$ cat src/rtl/alu_ctrl_pkg.sv
// Shared definitions for the ALU issue controller: op codes, operand-B selects,
// FSM state type, the per-requester request bundle and latency helpers.
// Pure definitions; no timing or flow control lives here.
package alu_ctrl_pkg;

    localparam logic [3:0] OP_ADD  = 4'b0000;
    localparam logic [3:0] OP_SUB  = 4'b0001;
    localparam logic [3:0] OP_MUL  = 4'b0010;
    localparam logic [3:0] OP_MULH = 4'b0011;
    localparam logic [3:0] OP_DIV  = 4'b0100;
    localparam logic [3:0] OP_REM  = 4'b0101;
    localparam logic [3:0] OP_AND  = 4'b0110;
    localparam logic [3:0] OP_OR   = 4'b0111;
    localparam logic [3:0] OP_XOR  = 4'b1000;
    localparam logic [3:0] OP_SLL  = 4'b1001;
    localparam logic [3:0] OP_SRL  = 4'b1010;
    localparam logic [3:0] OP_SRA  = 4'b1011;
    localparam logic [3:0] OP_SLT  = 4'b1100;
    localparam logic [3:0] OP_SLTU = 4'b1101;
    localparam logic [3:0] OP_EQ   = 4'b1110;

    // Operand-B select; bit 1 set means rs2 regardless of bit 0.
    localparam logic [1:0] IRMUX_IMMS = 2'b00;
    localparam logic [1:0] IRMUX_IMMI = 2'b01;
    localparam logic [1:0] IRMUX_RS2  = 2'b10;

    typedef enum logic [1:0] {
        IDLE = 2'd0,
        EXEC = 2'd1,
        RESP = 2'd2
    } state_t;

    typedef struct packed {
        logic [3:0]  op;
        logic [1:0]  irmux;
        logic [31:0] a;
        logic [31:0] rs2;
        logic [31:0] imm_s;
        logic [31:0] imm_i;
    } req_t;

    function automatic int op_latency(input logic [3:0] op, input int mul_cycles,
                                      input int div_cycles);
        case (op)
            OP_MUL, OP_MULH: return mul_cycles;
            OP_DIV, OP_REM:  return div_cycles;
            default:         return 1;
        endcase
    endfunction

    function automatic logic is_div(input logic [3:0] op);
        return (op == OP_DIV) || (op == OP_REM);
    endfunction

    // The operand the ALU will actually use as B.
    function automatic logic [31:0] eff_b(input req_t r);
        if (r.irmux[1])
            return r.rs2;
        else if (r.irmux[0])
            return r.imm_i;
        else
            return r.imm_s;
    endfunction

endpackage

$ cat src/rtl/rr_arb2.sv
// Two-way round-robin arbiter; one-hot grant among valid requesters when enabled.
// Latency: grant is combinational; last_grant updates on the granted edge.
// Backpressure: no grant while en is low; a lone requester always wins.
// Ports: clk/rst_n, en (controller can accept), req_valid[1:0], grant[1:0], gnt_id.
module rr_arb2 (
    input  logic       clk,
    input  logic       rst_n,
    input  logic       en,
    input  logic [1:0] req_valid,
    output logic [1:0] grant,
    output logic       gnt_id
);

    logic last_grant;

    always_comb begin
        // On contention favour whoever did not win last time.
        gnt_id = (&req_valid) ? ~last_grant : req_valid[1];
        grant  = 2'b00;
        if (en && (|req_valid))
            grant = gnt_id ? 2'b10 : 2'b01;
    end

    // Reset to 1 so requester 0 wins the first contended cycle.
    always_ff @(posedge clk or negedge rst_n) begin
        if (!rst_n)
            last_grant <= 1'b1;
        else if (|grant)
            last_grant <= gnt_id;
    end

endmodule

$ cat src/rtl/alu_issue_ctrl.sv
// Issue sequencer for the shared ALU: arbitrates two requesters, holds operands for the op's latency, returns a tagged result.
// Latency: result valid L edges after accept (L = MUL_CYCLES / DIV_CYCLES / 1); issue-to-issue >= L+2 cycles.
// Backpressure: req_ready only in IDLE; result held in RESP until rsp_ready, no new accept meanwhile.
// Ports: req_* (two packed requesters), alu_* (registered operands / returned result), rsp_* (tagged response), busy.
module alu_issue_ctrl
    import alu_ctrl_pkg::*;
#(
    parameter int MUL_CYCLES = 4,
    parameter int DIV_CYCLES = 8
) (
    input  logic        clk,
    input  logic        rst_n,
    input  logic [1:0]  req_valid,
    output logic [1:0]  req_ready,
    input  logic [7:0]  req_op,
    input  logic [3:0]  req_irmux,
    input  logic [63:0] req_a,
    input  logic [63:0] req_rs2,
    input  logic [63:0] req_imm_s,
    input  logic [63:0] req_imm_i,
    output logic [31:0] alu_a,
    output logic [31:0] alu_rs2,
    output logic [31:0] alu_imm_s,
    output logic [31:0] alu_imm_i,
    output logic [1:0]  alu_irmux,
    output logic [3:0]  alu_op,
    input  logic [31:0] alu_out,
    input  logic        alu_bt,
    output logic        rsp_valid,
    input  logic        rsp_ready,
    output logic        rsp_id,
    output logic [31:0] rsp_data,
    output logic        rsp_bt,
    output logic        busy
);

    localparam int MAX_LAT = (MUL_CYCLES > DIV_CYCLES) ? MUL_CYCLES : DIV_CYCLES;
    // cnt only ever holds L-1, so it needs to reach MAX_LAT-1.
    localparam int CNT_W   = (MAX_LAT > 1) ? $clog2(MAX_LAT) : 1;

    state_t           state;
    logic [CNT_W-1:0] cnt;
    logic             div_zero;

    logic             arb_en;
    logic [1:0]       grant;
    logic             gnt_id;

    req_t             req0;
    req_t             req1;
    req_t             sel;
    logic             sel_div_zero;
    int               sel_lat;
    logic [31:0]      ovr_data;

    assign req0 = '{op: req_op[3:0], irmux: req_irmux[1:0], a: req_a[31:0],
                    rs2: req_rs2[31:0], imm_s: req_imm_s[31:0], imm_i: req_imm_i[31:0]};
    assign req1 = '{op: req_op[7:4], irmux: req_irmux[3:2], a: req_a[63:32],
                    rs2: req_rs2[63:32], imm_s: req_imm_s[63:32], imm_i: req_imm_i[63:32]};

    assign arb_en = (state == IDLE);

    rr_arb2 u_arb (
        .clk       (clk),
        .rst_n     (rst_n),
        .en        (arb_en),
        .req_valid (req_valid),
        .grant     (grant),
        .gnt_id    (gnt_id)
    );

    assign req_ready = grant;
    assign busy      = (state != IDLE);

    always_comb begin
        sel          = gnt_id ? req1 : req0;
        // A zero divisor bypasses the divider entirely, so it completes in one cycle.
        sel_div_zero = is_div(sel.op) && (eff_b(sel) == 32'd0);
        sel_lat      = sel_div_zero ? 1 : op_latency(sel.op, MUL_CYCLES, DIV_CYCLES);
    end

    // Divide-by-zero result: all-ones quotient, remainder equals the dividend.
    assign ovr_data = (alu_op == OP_DIV) ? 32'hFFFF_FFFF : alu_a;

    always_ff @(posedge clk or negedge rst_n) begin
        if (!rst_n) begin
            state     <= IDLE;
            cnt       <= '0;
            div_zero  <= 1'b0;
            alu_a     <= '0;
            alu_rs2   <= '0;
            alu_imm_s <= '0;
            alu_imm_i <= '0;
            alu_irmux <= '0;
            alu_op    <= '0;
            rsp_valid <= 1'b0;
            rsp_id    <= 1'b0;
            rsp_data  <= '0;
            rsp_bt    <= 1'b0;
        end else begin
            case (state)
                IDLE: begin
                    if (|grant) begin
                        alu_op    <= sel.op;
                        alu_irmux <= sel.irmux;
                        alu_a     <= sel.a;
                        alu_rs2   <= sel.rs2;
                        alu_imm_s <= sel.imm_s;
                        alu_imm_i <= sel.imm_i;
                        rsp_id    <= gnt_id;
                        div_zero  <= sel_div_zero;
                        cnt       <= CNT_W'(sel_lat - 1);
                        state     <= EXEC;
                    end
                end
                EXEC: begin
                    // alu_* are frozen here; this is what makes the multicycle path legal.
                    if (cnt == '0) begin
                        if (div_zero) begin
                            rsp_data <= ovr_data;
                            rsp_bt   <= ovr_data[0];
                        end else begin
                            rsp_data <= alu_out;
                            rsp_bt   <= alu_bt;
                        end
                        rsp_valid <= 1'b1;
                        state     <= RESP;
                    end else begin
                        cnt <= cnt - CNT_W'(1);
                    end
                end
                RESP: begin
                    if (rsp_ready) begin
                        rsp_valid <= 1'b0;
                        state     <= IDLE;
                    end
                end
                default: state <= IDLE;
            endcase
        end
    end

endmodule

$ cat config.mk
export PLATFORM = ihp-sg13g2
export DESIGN_NAME = alu_issue_ctrl
export DESIGN_NICKNAME = d
export VERILOG_FILES = /design/src/rtl/alu_ctrl_pkg.sv /design/src/rtl/rr_arb2.sv /design/src/rtl/alu_issue_ctrl.sv
export SDC_FILE = /design/constraint.sdc
export NUM_CORES = 1
export LEC_CHECK = 0
export BUFFER_PORTS_ARGS = -buffer_cell sg13g2_buf_2
export CORE_MARGIN = 35
export CORE_UTILIZATION = 52
export DETAILED_ROUTE_END_ITERATION = 6
export PLACE_DENSITY = 0.85
export SETUP_SLACK_MARGIN = 0.05
export SLEW_MARGIN = 25
export SYNTH_ARGS = -nofsm -noshare
export SYNTH_HDL_FRONTEND = slang
export SYNTH_SLANG_ARGS = --single-unit
$ cat constraint.sdc
create_clock -name clk -period 2.55 [get_ports clk]
set_input_delay 0.255 -clock clk [delete_from_list [all_inputs] [get_ports clk]]
set_output_delay 0.255 -clock clk [all_outputs]
set_load 0.1 [all_outputs]
==> results of run 1 <==
[area by class of cell]
| class | count | share of cell area [%] |
|---|---|---|
| multi-input cells | 550 | 30.85 |
| inverters | 42 | 1.017 |
| repair buffers | 582 | 22.69 |
| clock buffers | 49 | 6.692 |
| clock inverters | 16 | 0.3875 |
| flip-flops and latches | 176 | 38.36 |
[per-stage QoR]
| stage | cells | total power [mW] |
|---|---|---|
| after floorplan | 825 | 12.49 |
| after global placement | 1350 | 14.36 |
| after detailed placement | 1350 | 14.48 |
| after CTS | 1415 | 17.27 |
| after global routing | 1415 | 17.78 |
| final | 1415 | 17.24 |
[layer usage]
layer / vias up / global-route usage (%) / part of all wire, %
Metal5: - / 0 / 0.086
Metal4: 6 / 0.6799 / 3.8
Metal3: 263 / 20.82 / 50
Metal2: 4220 / 26.06 / 47
Metal1: 4294 / - / -
[flip-flops by register name, summed over array words and instances (netlist names), 3 cells and up]
| signal | cells |
|---|---|
| alu_imm_i | 32 |
| alu_op | 4 |
| alu_rs2 | 32 |
| cnt | 3 |
| alu_imm_s | 32 |
| alu_a | 32 |
| rsp_data | 32 |
[how the worst min path moves through the flow]
stage	cells past startpoint	end	start	slack, ps
2_1_floorplan	2	u_arb.last_grant	u_arb.last_grant	270
3_3_place_gp	2	rsp_data[31]	rsp_data[31]	270
3_5_place_dp	2	rsp_data[1]	rsp_data[1]	280
4_1_cts	2	state[1]	rsp_ready	40
5_1_grt	2	state[1]	rsp_ready	40
6_report	2	state[1]	rsp_ready	60
[power by group]
group	switching (mW)	internal, mW	total (mW)
combinational	6.30	1.99	8.29
sequential	0.533	5.65	6.18
clock	0.898	1.88	2.78
[kinds of logic (layout without fill, tap and decap cells)]
logic type             after synthesis  after routing  share of synthesized area (%)
AOI/OAI and AO/OA                  155            155                          9.024
buffers and inverters               99            689                          5.459
DFF                                176            176                          52.40
muxes                              198            198                          21.83
and+or+nand+nor                    197            197                          11.28
[cells in the final DEF, fill, tap and decap left out]
master and n:
buf_2 483, nor2_1 13, a221oi_1 2, or2_1 33
and2_1 6, mux2_1 198, or3_1 2, nor4_2 2
nand2b_1 6, nand2_1 49, buf_1 99, a21o_1 2
nand3b_1 3, a22oi_1 34, a21oi_1 7, nor4_1 36
buf_8 33, and3_1 1, and4_1 3, nand2b_2 1
dfrbpq_1 176, buf_16 16, nor2_2 1, nand3_1 7
o21ai_1 110, inv_1 58, or4_1 5, nor3_1 19
nand4_1 10
[worst register-to-register path, stage by stage, from the launching register on]
cell      delay, ps
dfrbpq_1        180
nand2b_2        110
and2_1          140
buf_2           150
buf_1           220
buf_1           270
buf_1           270
mux2_1          220
mux2_1          110
==> reports/summary.txt, run 1 <==
Vias per Instance - 6.207
Max clock buf depth - 3
Critical path's top delay family - simple AND/OR/NAND/NOR gates
Vias - 8783
Fill count - 1279
N_diodes - 0
Tap cells - 0
Area grow syn2layout - 36.60%
Area after DPL - 0.02089 sq mm
Drt wl/cell - 40.42 microns
Worst R2R Setup Slack - 770 ps
R2r startpoint - u_arb.last_grant
Max Clk Rate - 551.5 MHz
Setup TNS - 0 ps
Post-CTS Hold Fix Bufs - 0
Yosys Warn Count - 1
Port Buffers - 477
Synth Instances - 825
Power Density - 767.2 mW/mm^2
Cell Rows - 46
Cell taking the most area after synthesis - dfrbpq_1
Sequential fraction of the synthesis area - 52.40%
Worst slack at placement - 696.6 ps
WL Metal2 - 26.61 mm
Pin count of the biggest net entering global routing - 17
Critical path type - register to output port
Post-CTS setup buffers - 0
Slowest cell delay on critical path - 320 ps
All-Layer GR Usage - 11.76%
Worst R2R Path Depth - 8
Final WS setup - 736.7 ps
Critical Path Fanout Max - 8
Max cap viols - 0
Least-Margin Pin Slew - 413.2 ps
Worst skew pair latency - 370 ps
Vias in the first global route - 9164
CP endpoint - req_ready[0]
Post-route minimum period - 1813 ps
Period utilization - 71.11%
Origin of the worst setup path - state[0]
Initial Util - 53.28%
CP Cell Sequence - or2_1 > or2_1 > nor2_1 > buf_2
Crit path depth - 4
TritonCTS clock tree - built
RSZ-0062 raised after global routing - false
Wire length on Metal3 - 28.35 mm
Pleak - 727.0 nW
Synth area leaders - dfrbpq_1 52%, mux2_1 22%, o21ai_1 6.1%
DR WL Metal4 - 2.184 mm
CTS Sinks - 176
Initial antenna violation count - 0
CTS root buf - buf_8
Global-route wire length before repair - 78.18 mm
Critical-path top delay cell - nor2_1
Violated checks - fanout limit
Worst setup EP type - output port
Die W - 247.9 microns
Hold Worst Slack - 55.90 ps
Layout Utilization - 72.79%
GRT overflow - 0
Top_reg_cell synth - dfrbpq_1
Post-Syn Nets - 1131
Mapped Avg Cell Area - 19.95 sq um
WP buf/inv - 1
Rel. slew slack - 83.52%
Num CTS Buffers - 49
Slew Limit Fails - 0
Critical path arrival - 1560 ps
Crit-path most repeated cell - or2_1
Routed wire length - 57.20 mm
Yosys reg bits - 176
Final setup violation count - 0
Multi-input logic area - 0.006935 sq mm
Die area - 0.06145 sq mm
Finished Cell Area - 0.02248 sq mm
Htree depth - 5
Routed Antenna Nets - 0
DRC Markers - 0
Mapped cell area - 0.01645 sq mm
Area share of the largest cell type after synthesis - 52.40%
Chip height - 247.9 microns
Fin Clk Skew - 4.533 ps
Yosys cell types - 29
Worst VDD drop - 16.01 mV
Endpoint of the worst register-to-register path - alu_imm_s[22]
Critical Path RT - 2300 ps
Gpl congestion - 0.6552
I/O pin cnt - 478
Status - finished with violations
Startpoint types - register
Max-fanout violation count - 1
Register Area - 0.008622 sq mm
Hold Violations, Final - 0
Post-synth top cells - 198 x mux2_1, 176 x dfrbpq_1, 110 x o21ai_1
Hold WC Path Type - input port to register
DR pass1 iterations - 5
Most frequent cell after synthesis - mux2_1
Clock slew at reported path FFs - 30 ps
Core Footprint - 0.03088 sq mm
Final net count - 1707
HPWL after DPL - 49.50 mm
Post-cts repair resize count - 0
Drt first-iter violations - 638
Layout cell share with drive strength beyond 1 - 37.88%
(Power assumes the default switching activity.)
==> inputs of run 2 (changes only) <==
--- a/config.mk
+++ b/config.mk
@@ -7,9 +7,9 @@
 export LEC_CHECK = 0
 export BUFFER_PORTS_ARGS = -buffer_cell sg13g2_buf_2
 export CORE_MARGIN = 35
-export CORE_UTILIZATION = 52
+export CORE_UTILIZATION = 44
 export DETAILED_ROUTE_END_ITERATION = 6
-export PLACE_DENSITY = 0.85
+export PLACE_DENSITY = 0.76
 export SETUP_SLACK_MARGIN = 0.05
 export SLEW_MARGIN = 25
 export SYNTH_ARGS = -nofsm -noshare
==> constraint.sdc (replaced) <==
create_clock -name clk -period 1.5 [get_ports clk]
set_input_delay 0.15 -clock clk [delete_from_list [all_inputs] [get_ports clk]]
set_output_delay 0.15 -clock clk [all_outputs]
set_load 0.1 [all_outputs]
==> run 2 against run 1 <==
Net effect: the run still ends with fanout limit unresolved; first-iteration DRC count grew 3.1%; worst hold slack worse by 43 ps; final area grew 6.7%; clock power increased by 71%; global-route usage shrank 0.61 points; clock skew is 1.2 ps higher.
==> reports/summary.txt, run 2 (synthesis results as in run 1) <==
Total Power - 29.83 mW
Gpl congestion - 0.6424
WP buf/inv - 2
Most frequent cells in the layout - 492 x buf_2, 198 x mux2_1, 174 x dfrbpq_1, 110 x o21ai_1, 90 x buf_1
Least-Margin Pin Slew - 295.7 ps
Pleak - 1004 nW
Status - finished with violations
Area grow syn2layout - 45.80%
Slowest cell delay on critical path - 400 ps
Port Buffers - 477
Post-route minimum period - 1354 ps
Critical Path RT - 1720 ps
Vias per Instance - 6.167
Initial antenna violation count - 0
Critical path type - register to register
CTS root buf - buf_8
Post-Layout Cell Count - 1497
Worst VDD drop - 22.05 mV
Cell Rows - 50
Tap cells - 0
Hold WC Path Type - input port to register
Die area - 0.06937 sq mm
Max clock buf depth - 3
Slew Limit Fails - 0
Rel. slew slack - 88.21%
Fin Clk Skew - 5.736 ps
Max Clk Rate - 738.4 MHz
Power Internal - 16.54 mW
Hold Violations, Final - 0
Critical path arrival - 1570 ps
HPWL after DPL - 50.43 mm
Max cap viols - 0
Htree depth - 5
N_diodes - 0
Vias in the first global route - 9739
Critical-path top delay cell - dlygate4sd3_1
Gate power share - 48.8%
RSZ-0062 raised after global routing - false
DR pass1 iterations - 5
Commonest non-fill, non-tap cell in the layout - buf_2
Layout cell share with drive strength beyond 1 - 38.14%
Num CTS Buffers - 49
Startpoint types - register
I/O pin cnt - 478
Violated checks - fanout limit
Final setup violation count - 0
Power Density - 1244 mW/mm^2
All-Layer GR Usage - 11.16%
Die W - 263.4 microns
Sequential power share - 35.2%
Cells after DPL - 1363
Pin count of the biggest net entering global routing - 17
Drt wl/cell - 41.09 microns
Worst setup EP type - register
Core Footprint - 0.03647 sq mm
Routed wire length - 61.52 mm
NetSw - 13.30 mW
CTS Sinks - 176
Initial Util - 45.12%
Drt first-iter violations - 658
Routed Antenna Nets - 0
Switching power share of the total - 44.57%
DRC Markers - 0
Critical Path Fanout Max - 5
GRT overflow - 0
CP Cell Sequence - or2_1 > or2_1 > nor2_2 > buf_2 > a22oi_1 > dlygate4sd3_1 > o21ai_1
Global-route wire length before repair - 83.71 mm
TritonCTS clock tree - built
Setup TNS - 0 ps
Clock slew at reported path FFs - 30 ps
Critical path's top delay family - buffers and inverters
Clk network pwr share - 16.0%
Chip height - 263.4 microns
Worst skew pair latency - 370 ps
Period utilization - 90.28%
Crit-path most repeated cell - or2_1
Vias - 9232
Max-fanout violation count - 1
Final net count - 1789
## run 2: changes by cell type in the layout (fill, tap and decap cells not counted), moves of 2 or more
cell	previous run	this run
nor2_2	1	3
nor2_1	13	11
dfrbpq_1	176	174
dlygate4sd3_1	0	62
buf_2	483	492
buf_1	99	90
buf_4	0	5
buf_8	33	46
dfrbpq_2	0	2
buf_16	16	18
## run 2: metrics by stage
stage          hold slack [ps]  area [sq um]  setup slack (ps)  utilization (%)
2_1_floorplan            231.0         16450             185.4                -
3_3_place_gp             270.6         21300             158.9            58.41
3_5_place_dp             274.9         21300             123.8            58.41
4_1_cts                  6.258         23990             29.29            65.79
5_1_grt                  17.87         23990             52.55            65.79
6_report                 12.91         23990             145.8            65.79
## run 2: worst min-delay path, delay by kind of cell
family | cells | cell delay, ps
AO/OA/AOI/OAI | 2 | 110
buffers and inverters | 1 | 50
## run 2: area by class of cell
class / count / area, sq um
Inverter: 42 / 228.6
Sequential cell: 176 / 8626
Timing Repair Buffer: 664 / 6599
Clock inverter: 16 / 87.09
Clock buffer: 49 / 1504
Fill cell: 1681 / 12480
Multi-Input combinational cell: 550 / 6947
## run 2: final timing paths
| check | startpoint | end | slack (ps) | cells after the start |
|---|---|---|---|---|
| max | state[0] | alu_a[12] | 150 | 7 |
| min | req_a[25] | alu_a[25] | 10 | 3 |
| max reg2reg | state[0] | alu_a[12] | 150 | 7 |
| min reg2reg | rsp_data[31] | rsp_data[31] | 280 | 2 |
| max in group asynchronous | rst_n | alu_rs2[10] | 910 | 4 |
| min in group asynchronous | rst_n | u_arb.last_grant | 200 | 2 |
## run 2: layer usage
layer | vias up | wire, microns | global-route usage [%]
Metal5 | - | 11 | 0
Metal4 | 2 | 2394 | 0.5153
Metal3 | 322 | 30020 | 19.59
Metal2 | 4457 | 29090 | 25.04
Metal1 | 4451 | - | -
## run 2: power groups by stage
stage / combinational, mW / sequential (mW) / clock (mW)
final: 14.6 / 10.5 / 4.76
after floorplan: 3.33 / 17.9 / 0
after global placement: 14.2 / 10.5 / 0
after global routing: 15.1 / 10.7 / 5.01
after detailed placement: 14.4 / 10.5 / 0
after CTS: 14.5 / 10.5 / 4.79
## run 2: what timing repair did
item / in CTS / in global routing
hold buffers: 64 / 0
setup buffers: 4 / 4
endpoints found under the hold margin: 33 / 0
pin swaps: 3 / 2
endpoints found under the setup margin: 2 / 34
resized for setup: 7 / 5
